## config.mk

```make
export PLATFORM = asap7
export DESIGN_NAME = vram_scanout
export DESIGN_NICKNAME = d
export VERILOG_FILES = /design/src/rtl/vram_scanout.sv
export SDC_FILE = /design/constraint.sdc
export NUM_CORES = 1
export LEC_CHECK = 0
export BUFFER_PORTS_ARGS = -buffer_cell BUFx2_ASAP7_75t_R
export CORE_MARGIN = 1
export CORE_UTILIZATION = 30
export CORNER = BC
export CTS_BUF_LIST = BUFx16f_ASAP7_75t_R
export DETAILED_ROUTE_END_ITERATION = 7
export MAX_ROUTING_LAYER = M5
export SLEW_MARGIN = 15
export SYNTH_ARGS = -nofsm -noshare
export SYNTH_HDL_FRONTEND = slang
export SYNTH_SLANG_ARGS = --single-unit
```

## constraint.sdc

```tcl
# times in ps, capacitances in fF
create_clock -name clk -period 490 [get_ports clk]
set_input_delay 49 -clock clk [delete_from_list [all_inputs] [get_ports clk]]
set_output_delay 49 -clock clk [all_outputs]
set_load 10 [all_outputs]
```

## src/rtl/vram_scanout.sv

```systemverilog
// vram_scanout: 640x480@60 VGA scanout of the 512x256 Hack screen.
// The timing counters drive the registered sync and active outputs. The same
// counters drive a two-cycle VRAM fetch for each 16-pixel word, followed by a
// holding register and a shift register that feed the pixel output. The image
// sits in a window inside the visible area, and the area around it is black.
// Scanout begins only at a frame start that sees `loaded` high.
module vram_scanout #(
    parameter int H_VISIBLE = 640,
    parameter int H_FRONT   = 16,
    parameter int H_SYNC    = 96,
    parameter int H_BACK    = 48,
    parameter int V_VISIBLE = 480,
    parameter int V_FRONT   = 10,
    parameter int V_SYNC    = 2,
    parameter int V_BACK    = 33,
    parameter int IMG_X     = 64,   // first image column, must be >= 3
    parameter int IMG_Y     = 112,  // first image line
    parameter int IMG_WORDS = 32,   // words fetched per image line
    parameter int IMG_LINES = 256   // image lines per frame
) (
    input  logic        clk,
    input  logic        reset_n,
    input  logic        loaded,
    output logic        rden,
    output logic [13:0] raddr,
    input  logic [15:0] rdata,
    output logic        hsync,
    output logic        vsync,
    output logic        active,
    output logic        pixel
);

    localparam int H_TOTAL = H_VISIBLE + H_FRONT + H_SYNC + H_BACK;
    localparam int V_TOTAL = V_VISIBLE + V_FRONT + V_SYNC + V_BACK;

    localparam logic [9:0] H_LAST      = 10'(H_TOTAL - 1);
    localparam logic [9:0] V_LAST      = 10'(V_TOTAL - 1);
    localparam logic [9:0] H_VIS       = 10'(H_VISIBLE);
    localparam logic [9:0] V_VIS       = 10'(V_VISIBLE);
    localparam logic [9:0] HS_FIRST    = 10'(H_VISIBLE + H_FRONT);
    localparam logic [9:0] HS_LAST     = 10'(H_VISIBLE + H_FRONT + H_SYNC - 1);
    localparam logic [9:0] VS_FIRST    = 10'(V_VISIBLE + V_FRONT);
    localparam logic [9:0] VS_LAST     = 10'(V_VISIBLE + V_FRONT + V_SYNC - 1);
    localparam logic [9:0] IMG_X_FIRST = 10'(IMG_X);
    localparam logic [9:0] IMG_X_END   = 10'(IMG_X + 16 * IMG_WORDS);
    localparam logic [9:0] IMG_Y_FIRST = 10'(IMG_Y);
    localparam logic [9:0] IMG_Y_END   = 10'(IMG_Y + IMG_LINES);
    // The address register is loaded one cycle before the address appears on
    // the port. Word k therefore loads at IMG_X+16k-3 and again at IMG_X+16k-2.
    localparam logic [9:0] FETCH_FIRST = 10'(IMG_X - 3);
    localparam logic [9:0] FETCH_LAST  = 10'(IMG_X + 16 * IMG_WORDS - 18);

    logic [9:0]  hcount;
    logic [9:0]  vcount;
    logic        scan_en;
    logic [15:0] hold;
    logic [15:0] shifter;

    logic        frame_start;
    logic        img_line;
    logic        img_col;
    logic        fetch_slot;
    logic        capture;
    logic        load;
    logic        cur_bit;
    logic [8:0]  fetch_off;
    logic [3:0]  x_phase;
    logic [7:0]  y_line;

    // Decode the counter position into window, fetch and load strobes.
    always_comb begin
        // NOTE: every signal gets a default before any condition, so no latches are inferred.
        frame_start = 1'b0;
        img_line    = 1'b0;
        img_col     = 1'b0;
        fetch_slot  = 1'b0;
        capture     = 1'b0;
        load        = 1'b0;
        fetch_off   = 9'(hcount - FETCH_FIRST);
        x_phase     = 4'(hcount - IMG_X_FIRST);
        y_line      = 8'(vcount - IMG_Y_FIRST);

        frame_start = (hcount == 10'd0) && (vcount == 10'd0);
        img_line    = (vcount >= IMG_Y_FIRST) && (vcount < IMG_Y_END);
        img_col     = (hcount >= IMG_X_FIRST) && (hcount < IMG_X_END);
        fetch_slot  = scan_en && img_line &&
                      (hcount >= FETCH_FIRST) && (hcount <= FETCH_LAST) &&
                      (fetch_off[3:1] == 3'b000);
        // rdata is valid during the second rden cycle of each word.
        capture     = rden && (fetch_off[3:0] == 4'd2);
        load        = img_col && (x_phase == 4'd0);
        // On a load cycle the new word is still in the holding register.
        cur_bit     = load ? hold[0] : shifter[0];
    end

    // Horizontal and vertical position counters.
    always_ff @(posedge clk or negedge reset_n) begin
        if (!reset_n) begin
            hcount <= 10'd0;
            vcount <= 10'd0;
        end else if (hcount == H_LAST) begin
            // NOTE: state is updated with non-blocking assignments so every block sees pre-edge values.
            hcount <= 10'd0;
            vcount <= (vcount == V_LAST) ? 10'd0 : vcount + 10'd1;
        end else begin
            hcount <= hcount + 10'd1;
        end
    end

    // Enable latch. It is sampled only at frame start, so a frame is never torn.
    always_ff @(posedge clk or negedge reset_n) begin
        if (!reset_n) begin
            scan_en <= 1'b0;
        end else if (frame_start) begin
            scan_en <= loaded;
        end
    end

    // VRAM read port, holding register and pixel shift register.
    always_ff @(posedge clk or negedge reset_n) begin
        if (!reset_n) begin
            // NOTE: the data registers are reset too, so no stale word can reach the pixel path after reset.
            rden    <= 1'b0;
            raddr   <= 14'd0;
            hold    <= 16'd0;
            shifter <= 16'd0;
        end else begin
            if (fetch_slot) begin
                rden  <= 1'b1;
                raddr <= {1'b0, y_line, fetch_off[8:4]};
            end else begin
                rden  <= 1'b0;
                raddr <= 14'd0;
            end

            if (capture) begin
                hold <= rdata;
            end

            if (load) begin
                shifter <= {1'b0, hold[15:1]};
            end else begin
                shifter <= {1'b0, shifter[15:1]};
            end
        end
    end

    // Registered video outputs. They lag the counters by one cycle.
    always_ff @(posedge clk or negedge reset_n) begin
        if (!reset_n) begin
            hsync  <= 1'b1;
            vsync  <= 1'b1;
            active <= 1'b0;
            pixel  <= 1'b0;
        end else begin
            hsync  <= !((hcount >= HS_FIRST) && (hcount <= HS_LAST));
            vsync  <= !((vcount >= VS_FIRST) && (vcount <= VS_LAST));
            active <= (hcount < H_VIS) && (vcount < V_VIS);
            // A Hack 1 is black. Border and blanking pixels are forced to black.
            pixel  <= scan_en && img_line && img_col && !cur_bit;
        end
    end

endmodule

```

# == Word-level counts from Yosys, hierarchy flattened ==
# Index checks and enable logic that the tools add are counted.
# totals
register_bits,71
input_bits,19
output_inout_bits,19
wordCells,58
# classes
add_sub_neg,5
n_lt_le_gt_ge,12
eq_ne,3
muxes,6
n_reduce_logical,21
# ops
op,n
10-bit by 1-bit adder with 10-bit output (second input constant),2
10-bit == test (second input constant),2
10-bit by 7-bit >= comparator with 1-bit output (second input constant),2
10-bit less-or-equal comparator (second input constant),2
10-bit logical NOT,2
10-bit < comparator (second input constant),2
10-bit by 9-bit < comparator with 1-bit output (second input constant),2
10-bit 2-to-1 mux,2
15-bit 2-to-1 mux,1
1-bit logical AND,14
13-bit 2-to-1 mux,1
10-bit >= comparator (second input constant),1
10-bit by 6-bit >= comparator with 1-bit output (second input constant),1
10-bit by 9-bit >= comparator with 1-bit output (second input constant),1
10-bit by 9-bit less-or-equal comparator with 1-bit output (second input constant),1
9-bit by 6-bit subtractor with 9-bit output (second input constant),1
8-bit by 7-bit subtractor with 8-bit output (second input constant),1
4-bit by 2-bit == test with 1-bit output (second input constant),1
4-bit logical NOT,1
4-bit by 1-bit subtractor with 4-bit output (second input constant),1
1-bit logical NOT,3
3-bit logical NOT,1
1-bit 2-to-1 mux,2

# == Longest topological paths before layout ==
# Gate-level depths: netlist of run 1.
# logic_depth
depth_word,7
depth_mapped,6
ltp_nobuf,4

# == Worst setup path before layout of run 1 ==
# OpenSTA, ideal clock, no wires.
# synth_timing
path_kind,reg2reg
start,reg hcount[0]
end,reg vcount[6]
setup_ps,14.7
arrival_time_ps,210.9
t_required_ps,475.3
slack_ps,264.4
path_stages_with_launch,6
n_path_buf,1
period_less_slack_ps,225.6
cell_sequence,DFFASRHQNx1 OR5x1 OR5x1 BUFx6f OR4x1 XOR2x2
# synth_via
elab_chain_len,1
# synth_rtl
element,line_no,source
from (decl),53,logic [9:0] hcount;
from (signal assigned),106,hcount <= hcount + 10'd1;
10-bit == test,101,end else if (hcount == H_LAST) begin
to (signal assigned),104,vcount <= (vcount == V_LAST) ? 10'd0 : vcount + 10'd1;
to (decl),54,logic [9:0] vcount;
# Every way passes these cells.
# A chain may end at the register's enable or synchronous reset.

# == Final worst setup path of run 1 ==
# layout_timing
start,reg hcount[4]
end,reg vcount[6]
# Same word-level chain as after synthesis.

==> results by group, run 1 <==
Drt
  • Routed len/inst: 1.56 um
  • M2 wire length: 291 um
  • Vias per inst: slightly below 6
  • Drt pass-1 iters: 2
  • Initial DRC count: 89
  • Routed wl M4: 61 um
  • Via count: 2,904
  • Routed length on M3: 382 um
  • Post-route ant nets: 0
  • Total wire length: roughly 780 um
  • DRC: 0

Global routing
  • Global-route wire length before repair: 1300 um
  • Vias in the first global route: approximately 2.8k
  • GRT Util Overall: between 6 and 7%
  • Global Route M4 Usage: 1.60%
  • Largest net degree at the start of global routing: slightly above 70
  • M2 Use GR: 10.2%
  • GR Overflow Total: 0
  • Gr busiest metal: M2
  • M3 GRT Util: 9.07%

Critical path
  • CP most frequent cell: OR5x1
  • Arr. time, crit path: 273 ps
  • Crit-path max FO: 12
  • CP startpoint kind: flip-flop
  • CP Class: reg -> reg
  • Largest delay share family, worst path: simple AND/OR/NAND/NOR gates
  • Slowest CP cell: DFFASRHQNx1
  • Crit-path max cell delay: roughly 64 ps
  • Worst r2r src: hcount[4]
  • Worst setup startpoint: hcount[4]
  • Critical path cell sequence: OR5x1 -> OR5x1 -> OR4x1 -> XOR2x2
  • WP data required: 512 ps
  • CP Capture Type: flip-flop
  • Buf+Inv Stages, Crit Path: 0

Layout
  • Final instance area: 57.9 sq um
  • Final Util: 37.1%
  • Final net count: 419
  • Non-Filler Instances: 497
  • Antenna Cells: 0
  • P&R area growth vs syn: 20.7%
  • Share of cells above drive strength 1: 22.0%

Clock network
  • # hold bufs at CTS: 0
  • CTS tree: built
  • CTS root buf: BUFx16f
  • Clock Tree Buf Depth: 2
  • CTS Sinks: 70
  • Postcts setup bufs: 0
  • CTS HTree Levels: 3
  • CTS Buf Count: 9
  • Clock-pin transition on the worst setup and hold timing paths: just under 9 ps
  • Post_cts resized: 0
  • Worst-skew pair later-pin latency: 37 ps

Timing
  • Endpoints failing setup: 0
  • Layout Skew: 2.85 ps
  • Tcrit/Tclk final: 51.1%
  • Final TNS setup: 0 ps
  • Slew @ Worst Pin: 236 ps
  • Crit path time final: 251 ps
  • Hold Fails Final Rpt: 0
  • Fin. max-slew vios: 0
  • Hold_ws: 24.6 ps
  • RSZ-0062 raised after global routing: no
  • FMAX: 3.99 GHz
  • Relative slew margins: 26.2%

Placed design
  • Port Buffer Count: 36
  • Gpl congestion: 0.557
  • Hpwl dp: 542 um
  • Cells after DPL: 481
  • Post-Place Cell Area: 54.5 sq um

Logic synthesis
  • Seq/Total Area, Yosys: 55.3%
  • Most common cell in the netlist: DFFASRHQNx1
  • Yosys reg bits: 70
  • Top FF cell, synth: DFFASRHQNx1
  • Mapped Cells: 306
  • Syn_area_per_cell: roughly 0.16 sq um
  • Leading area contributor after synthesis: DFFASRHQNx1
  • Library cells used by synthesis: 27
  • YS warnings: 1
  • Commonest cells in the netlist: DFFASRHQNx1 (70), AND3x1 (37), INVx1 (36), AO21x1 (21), NOR2x1 (19)
  • Synth top area cells: DFFASRHQNx1 (55%), AND3x1 (6.7%), AOI21x1 (3.9%)
  • Asr flop ratio synth: 100%
  • Top-area cell type share of the netlist area: 55.3%
  • Mapped cell area: around 48 sq um

Power
  • NetSw: 110 uW
  • Gate power share: about 3.2%
  • Sw Share: around 27%
  • Max VDD drop: around 2.1 mV
  • Pwr dens: 7070 mW/mm^2
  • Clock power share: 66.5%
  • P_int: around 300 uW
  • Leakage: between 20 and 30 nW
  • Sequential share of power: 30.3%

Die
  • Core area: 156 sq um
  • Effective utilization at floorplan: 30.7%
  • FP Rows: 46
  • IO Count: 38
  • Full die area: 215 sq um
  • Die Y: 14.6 um
  • DIE WIDTH: 14.6 um

Run status
  • Outcome: finished clean

Hold path
  • Hold Crit Class: in -> reg
  • Hold_sp: rdata[8]

Run
  • Max cap viols: 0
kinds of logic (layout without fill, tap and decap cells):
kind of cell,Yosys count,after routing,synth area share [%]
and+or+nand+nor,109,109,20.9
buffers and inverters,58,88,7.02
DFF,70,70,55.3
AOI/OAI and AO/OA,50,50,10.9
other,2,71,0.182
xor gates and xnor gates,17,17,5.68
worst paths after layout:
path	depth (start not counted)	end	slack, ps
max reg2reg	4	vcount[6]	239
max	4	vcount[6]	239
min in group asynchronous	1	hold[2]	54
min reg2reg	1	shifter[13]	33
min	2	hold[8]	25
max in group asynchronous	1	hsync	343
layout by cell type, fill, tap and decap left out, types with 4 or more instances in the layout:
cell type    netlist  routed
OAI21x1            6       6
AOI21x1           16      16
NOR2x1            19      19
DFFASRHQNx1       70      70
NAND2x1            8       8
AO21x1            21      21
BUFx16f            0       9
TIEHIx1            1      70
OR5x1              6       6
AND2x2             8       8
OR3x1             11      11
OR2x2              4       4
AND3x1            37      37
BUFx2             17      36
INVx1             36      36
XNOR2x2            9       9
AND4x1             6       6
OR4x1              7       7
XOR2x2             8       8
area by class of cell:
type / instances / area (sq um)
Clock inverter: 7 / 0.496
Fill cell: 733 / 98.4
Sequential cell: 70 / 26.5
Multi-Input combinational cell: 176 / 18.0
Inverter: 36 / 1.57
Tap cell: 92 / 2.68
Tie cell: 71 / 3.11
Timing Repair Buffer: 36 / 2.62
Clock buffer: 9 / 2.89
sequential cells by signal, indices dropped and copies added (netlist names), 10 cells and up:
| register | count |
|---|---|
| hold | 16 |
| shifter | 15 |
| hcount | 10 |
| vcount | 10 |
| raddr | 13 |
metal layers:
metal,part of all wire (%),vias to the layer above
M1,-,1128
M6,0,0
M4,7.9,35
M3,49,143
M7,0,-
M5,5.3,0
M2,38,1598
per-stage QoR:
step                setup WS (ps)  power (mW)
detailed placement            244       0.139
finish                        239       0.409
global route                  233       0.422
CTS                           242       0.413
floorplan                     264       0.132
global placement              245       0.139
worst register-to-register path, stage delays in order (launching register included):
cell and delay [ps]:
DFFASRHQNx1 64, OR5x1 48, OR5x1 62, OR4x1 37, XOR2x2 25
power by group through the flow:
stage / sequential [mW] / combinational, mW / clock, mW
detailed placement: 0.126 / 0.0132 / 0
floorplan: 0.126 / 0.00592 / 0
finish: 0.124 / 0.0133 / 0.272
global route: 0.124 / 0.0144 / 0.284
CTS: 0.124 / 0.0132 / 0.276
global placement: 0.126 / 0.0131 / 0
No activity file was read; power rests on OpenSTA's default activity.
==> run 2, diff against run 1 <==
==> constraint.sdc (replaced) <==
# times in ps, capacitances in fF
create_clock -name clk -period 201 [get_ports clk]
set_input_delay 20.1 -clock clk [delete_from_list [all_inputs] [get_ports clk]]
set_output_delay 20.1 -clock clk [all_outputs]
set_load 10 [all_outputs]
==> results by group, run 2 (synthesized netlist as in run 1, its figures left out) <==
Global routing
  • Largest net degree at the start of global routing: 25
  • GR Overflow Total: 0
  • Vias in the first global route: about 3.0k
  • Global-route wire length before repair: 1310 um
  • GRT Util Overall: under 10%

Clock network
  • CTS root buf: BUFx16f
  • CTS HTree Levels: 3
  • Worst-skew pair later-pin latency: ~37 ps
  • CTS Sinks: 70
  • Postcts setup bufs: 0
  • Clock Tree Buf Depth: 2
  • CTS tree: built
  • Clock-pin transition on the worst setup and hold timing paths: 9 ps
  • CTS Buf Count: 9
  • # hold bufs at CTS: 16
  • Post_cts resized: 0

Layout
  • FILL cells: 740
  • FF+latch area: about 27 sq um
  • Footprint of the multi-input gates: 18.0 sq um
  • P&R area growth vs syn: 29.4%
  • Max FFs per register: 16
  • Share of cells above drive strength 1: 29.8%
  • Top reg by flops: hold
  • Largest registers: hold: 16 flops, shifter: 15 flops, raddr: 13 flops
  • Most frequent cells in the layout: DFFASRHQNx1 (70), TIEHIx1 (70), BUFx2 (53), AND3x1 (37), INVx1 (36)
  • Antenna Cells: 0
  • Non-Filler Instances: 542
  • Final Util: 39.8%
  • Final net count: 464

Critical path
  • CP startpoint kind: flip-flop
  • R2R cell count: 5
  • Worst R2R End: hold[1]
  • Crit-path max FO: 24
  • WP data required: between 200 and 250 ps
  • Arr. time, crit path: 214 ps
  • CP Capture Type: flip-flop
  • CP Class: reg -> reg
  • Worst r2r src: hcount[2]
  • R2R Setup Slk: 8 ps

Die
  • Full die area: about 210 sq um
  • DIE WIDTH: between 10 and 15 um
  • IO Count: 38
  • Die Y: 14.6 um
  • FP Rows: 46
  • Core area: approximately 160 sq um
  • Effective utilization at floorplan: 30.7%

Timing
  • Relative slew margins: 75.7%
  • Final WS setup: 8.41 ps
  • Tcrit/Tclk final: 95.8%
  • Endpoints failing setup: 0
  • Layout Skew: 3.28 ps
  • Fin. max-slew vios: 0
  • Slew @ Worst Pin: between 70 and 80 ps
  • Hold Fails Final Rpt: 0
  • Crit path time final: 193 ps
  • FMAX: roughly 5.2 GHz
  • RSZ-0062 raised after global routing: no

Drt
  • Post-route ant nets: 0
  • Initial DRC count: 78
  • Via count: slightly above 3k
  • Routed length on M3: just under 400 um
  • Drt pass-1 iters: 3
  • DRC: 0
  • Routed wl M4: 51 um
  • Total wire length: 786 um
  • Routed len/inst: between 1 and 1.5 um
  • Vias per inst: 5.66
  • M2 wire length: 311 um

Run
  • Max cap viols: 0

Hold path
  • Hold Crit Class: in -> reg
  • Hold worst-path end: scan_en
  • Hold-critical path depth: 3
  • Hold_sp: loaded

Power
  • Leakage: 32.1 nW
  • Pwr dens: about 16,000 mW/mm^2
  • Max VDD drop: 6.19 mV
  • Total power: 1.02 mW

Placed design
  • Gpl congestion: 0.596
  • Hpwl dp: 612 um
  • Dpl ws: between 10 and 15 ps
  • Cells after DPL: 509
  • Port Buffer Count: 36

Run status
  • Outcome: finished clean
[run 2: changes by cell type in the layout (fill, tap and decap cells not counted), sizes merged]
cell,previous run,this run
BUF,45,90
INV,43,42
CKINVDC,0,1
[run 2: layout make-up]
| type | count | area share [%] |
|---|---|---|
| Sequential cell | 70 | 42.7 |
| Tie cell | 71 | 5.00 |
| Timing Repair Buffer | 81 | 10.5 |
| Inverter | 36 | 2.53 |
| Clock inverter | 7 | 1.27 |
| Tap cell | 92 | 4.32 |
| Clock buffer | 9 | 4.65 |
| Multi-Input combinational cell | 176 | 29.0 |
[run 2: report_power, final]
group | internal (mW) | switching [mW]
combinational | 0.0133 | 0.0284
clock | 0.425 | 0.250
sequential | 0.301 | 0.000115
total | 0.740 | 0.279
[run 2: critical path, cell delays in order, from the launching register on]
cell         delay [ps]
DFFASRHQNx1          41
BUFx3                21
OR4x1                36
NOR2x1               25
BUFx6f               25
AO21x1               19
[run 2: worst max-delay path by stage]
stage                   start        end  slack (ps)  cells past startpoint
global route        hcount[2]    hold[1]           3                      6
CTS                 hcount[2]  vcount[5]          10                      5
floorplan           hcount[2]  vcount[6]         -16                      6
finish              hcount[2]    hold[1]           8                      5
detailed placement  hcount[2]  vcount[5]          12                      5
global placement    hcount[2]  vcount[5]          14                      5
[run 2: metrics by stage]
| step | hold slack [ps] | area [sq um] | setup TNS [ps] |
|---|---|---|---|
| 2_1_floorplan | -5.69 | 51.0 | -59.4 |
| 3_3_place_gp | 33.3 | 57.2 | 0 |
| 3_5_place_dp | 33.5 | 57.2 | 0 |
| 4_1_cts | 0.166 | 62.1 | 0 |
| 5_1_grt | 3.26 | 62.1 | 0 |
| 6_report | 4.81 | 62.1 | 0 |
[run 2: per-layer routing]
layer	up-vias	global-route usage, %	part of all wire [%]
M3	136	9.56	50
M1	1218	-	-
M4	32	1.27	6.5
M5	0	1.88	4.2
M6	0	-	0
M7	-	-	0
M2	1682	10.2	40
==> run 3, diff against run 2 <==
--- a/config.mk
+++ b/config.mk
@@ -5,6 +5,7 @@
 export SDC_FILE = /design/constraint.sdc
 export NUM_CORES = 1
 export LEC_CHECK = 0
+export ABC_AREA = 1
 export BUFFER_PORTS_ARGS = -buffer_cell BUFx2_ASAP7_75t_R
 export CORE_MARGIN = 1
 export CORE_UTILIZATION = 30
==> results by group, run 3 <==
Timing
  • FMAX: 5.00 GHz
  • Hold Fails Final Rpt: 0
  • Fin. max-slew vios: 0
  • Final TNS setup: 0 ps
  • Relative slew margins: 72.5%
  • Layout Skew: about 3 ps
  • Endpoints failing setup: 0
  • Hold_ws: 7.91 ps
  • RSZ-0062 raised after global routing: no
  • Slew @ Worst Pin: a little under 90 ps
  • Tcrit/Tclk final: 99.4%
  • Crit path time final: 200 ps

Power
  • Gate power share: 4.4%
  • Leakage: 34.5 nW
  • Sequential share of power: between 30% and 40%
  • Max VDD drop: ~5.6 mV
  • Clock power share: 64.8%
  • Pwr dens: 14,300 mW/mm^2
  • NetSw: 252 uW
  • P_int: 728 uW
  • Sw Share: 25.7%

Layout
  • Most frequent cells in the layout: DFFASRHQNx1 (70), TIEHIx1 (70), INVx1 (63), BUFx2 (53), NAND2x1 (46)
  • P&R area growth vs syn: 25.3%
  • Largest registers: hold: 16 flops, shifter: 15 flops, raddr: 13 flops
  • Top reg by flops: hold
  • Antenna Cells: 0
  • Max FFs per register: 16
  • Share of cells above drive strength 1: between 20% and 30%
  • FF+latch area: 26.5 sq um
  • FILL cells: approximately 900
  • Footprint of the multi-input gates: between 20 and 25 sq um
  • Final net count: about 530

Global routing
  • Vias in the first global route: between 3k and 4k
  • M2 Use GR: around 11%
  • M3 GRT Util: 10.5%
  • Gr busiest metal: M2
  • GR Overflow Total: 0
  • GRT Util Overall: slightly below 7%
  • Global Route M4 Usage: ~1.5%
  • Largest net degree at the start of global routing: 33
  • Global-route wire length before repair: 1590 um

Logic synthesis
  • Mapped cell area: 54.6 sq um
  • Syn_area_per_cell: 0.149 sq um
  • Commonest cells in the netlist: DFFASRHQNx1 (70), INVx1 (62), NAND2x1 (46), NOR2x1 (42), OAI21x1 (30)
  • Top-area cell type share of the netlist area: roughly half
  • Mapped Cells: 367
  • YS warnings: 1
  • Yosys reg bits: 70
  • Synth top area cells: DFFASRHQNx1 (49%), NAND2x1 (7.4%), NOR2x1 (6.7%)
  • Most common cell in the netlist: DFFASRHQNx1
  • Top FF cell, synth: DFFASRHQNx1
  • Seq/Total Area, Yosys: 48.6%
  • Library cells used by synthesis: 29
  • Leading area contributor after synthesis: DFFASRHQNx1
  • Asr flop ratio synth: 100%

Critical path
  • Buf+Inv Stages, Crit Path: 2
  • Worst r2r src: hcount[0]
  • CP Class: reg -> reg
  • WP data required: 222 ps
  • Slowest CP cell: DFFASRHQNx1
  • Largest delay share family, worst path: flip-flops
  • Worst R2R End: hold[9]
  • Arr. time, crit path: 221 ps
  • CP startpoint kind: flip-flop
  • R2R Setup Slk: 1 ps
  • R2R cell count: 7
  • CP most frequent cell: NOR2x1
  • Crit-path max cell delay: between 50 and 60 ps
  • CP Capture Type: flip-flop
  • Critical path cell sequence: NOR2x2 -> NAND2x2 -> BUFx3 -> NOR2x1 -> BUFx6f -> NOR2x1 -> AO21x1
  • Crit-path max FO: 32

Clock network
  • Worst-skew pair later-pin latency: 37 ps
  • Clock-pin transition on the worst setup and hold timing paths: 8 ps
  • CTS tree: built
  • CTS Sinks: 70
  • CTS root buf: BUFx16f
  • Clock Tree Buf Depth: 2
  • CTS HTree Levels: 3
  • CTS Buf Count: 9

Drt
  • Post-route ant nets: 0
  • Via count: 3,345
  • Routed wl M4: 41 um
  • Routed length on M3: around 490 um
  • Vias per inst: 5.47
  • Initial DRC count: 53
  • M2 wire length: 382 um
  • DRC: 0
  • Routed len/inst: 1.55 um
  • Total wire length: 946 um
  • Drt pass-1 iters: 2

Die
  • FP Rows: 49
  • Die Y: 15.5 um
  • Core area: roughly 180 sq um
  • Full die area: 240 sq um
  • Effective utilization at floorplan: 30.7%
  • DIE WIDTH: 15.5 um
  • IO Count: 38

Placed design
  • Gpl congestion: between 0.6 and 0.7
  • Hpwl dp: ~740 um
  • Port Buffer Count: 36

Run
  • Max cap viols: 0

Run status
  • Outcome: finished clean

Hold path
  • Hold Crit Class: in -> async
[run 3: cell count changes after synthesis, sizes merged, moves of 7 or more]
cell,change
NOR3,+13
OAI21,+24
AND3,-30
OR3,-11
NAND2,+44
NOR2,+29
OR4,-7
INV,+27
[run 3: per-stage QoR]
stage          instance area (sq um)  power (mW)  setup WS (ps)  cells  utilization [%]
2_1_floorplan                   57.6       0.323           4.77    436                -
3_3_place_gp                    63.9       0.343           12.9    579             35.9
3_5_place_dp                    63.9       0.343           9.74    579             35.9
4_1_cts                         68.3       0.990           6.42    610             38.4
5_1_grt                         68.4        1.01          0.169    611             38.4
6_report                        68.4       0.980           1.16    611             38.4
[run 3: kinds of logic after synthesis]
group                     Yosys count  share of synthesized area (%)
AOI/OAI and AO/OA                  61                           12.3
xor gates and xnor gates           14                           4.12
buffers and inverters              80                           8.02
DFF                                70                           48.6
other                               2                          0.160
and+or+nand+nor                   140                           26.8
[run 3: area by class of cell]
| class | instances | share of cell area (%) |
|---|---|---|
| Clock inverter | 5 | 0.405 |
| Timing Repair Buffer | 80 | 9.28 |
| Tap cell | 98 | 4.18 |
| Sequential cell | 70 | 38.8 |
| Clock buffer | 9 | 4.22 |
| Multi-Input combinational cell | 215 | 34.5 |
| Inverter | 63 | 4.09 |
| Tie cell | 71 | 4.54 |
[run 3: metal layers]
metal  vias up  share of wire, %
M1        1336                 -
M2        1862                40
M3         110                52
M4          37               4.3
M5           0               3.5
M6           0                 0
M7           -                 0
[run 3: timing repair]
action	CTS	global route
gates resized for setup	0	0
hold endpoints to repair	36	0
setup buffers	0	1
hold buffers	17	0
endpoints found under the setup margin	0	9
[run 3: worst max-delay path by stage]
stage	from	endpoint	slack, ps	cells past startpoint
floorplan	hcount[2]	vcount[8]	5	8
global placement	vcount[8]	raddr[9]	13	6
detailed placement	vcount[8]	raddr[11]	10	6
CTS	vcount[8]	raddr[11]	6	6
global route	vcount[8]	raddr[11]	0.2	6
finish	hcount[0]	hold[9]	1	7
[run 3: power groups by stage]
stage               logic (mW)  registers, mW  clock network, mW
CTS                     0.0437          0.302              0.644
floorplan               0.0159          0.307                  0
detailed placement      0.0363          0.307                  0
finish                  0.0434          0.302              0.635
global route            0.0472          0.302              0.660
global placement        0.0361          0.307                  0
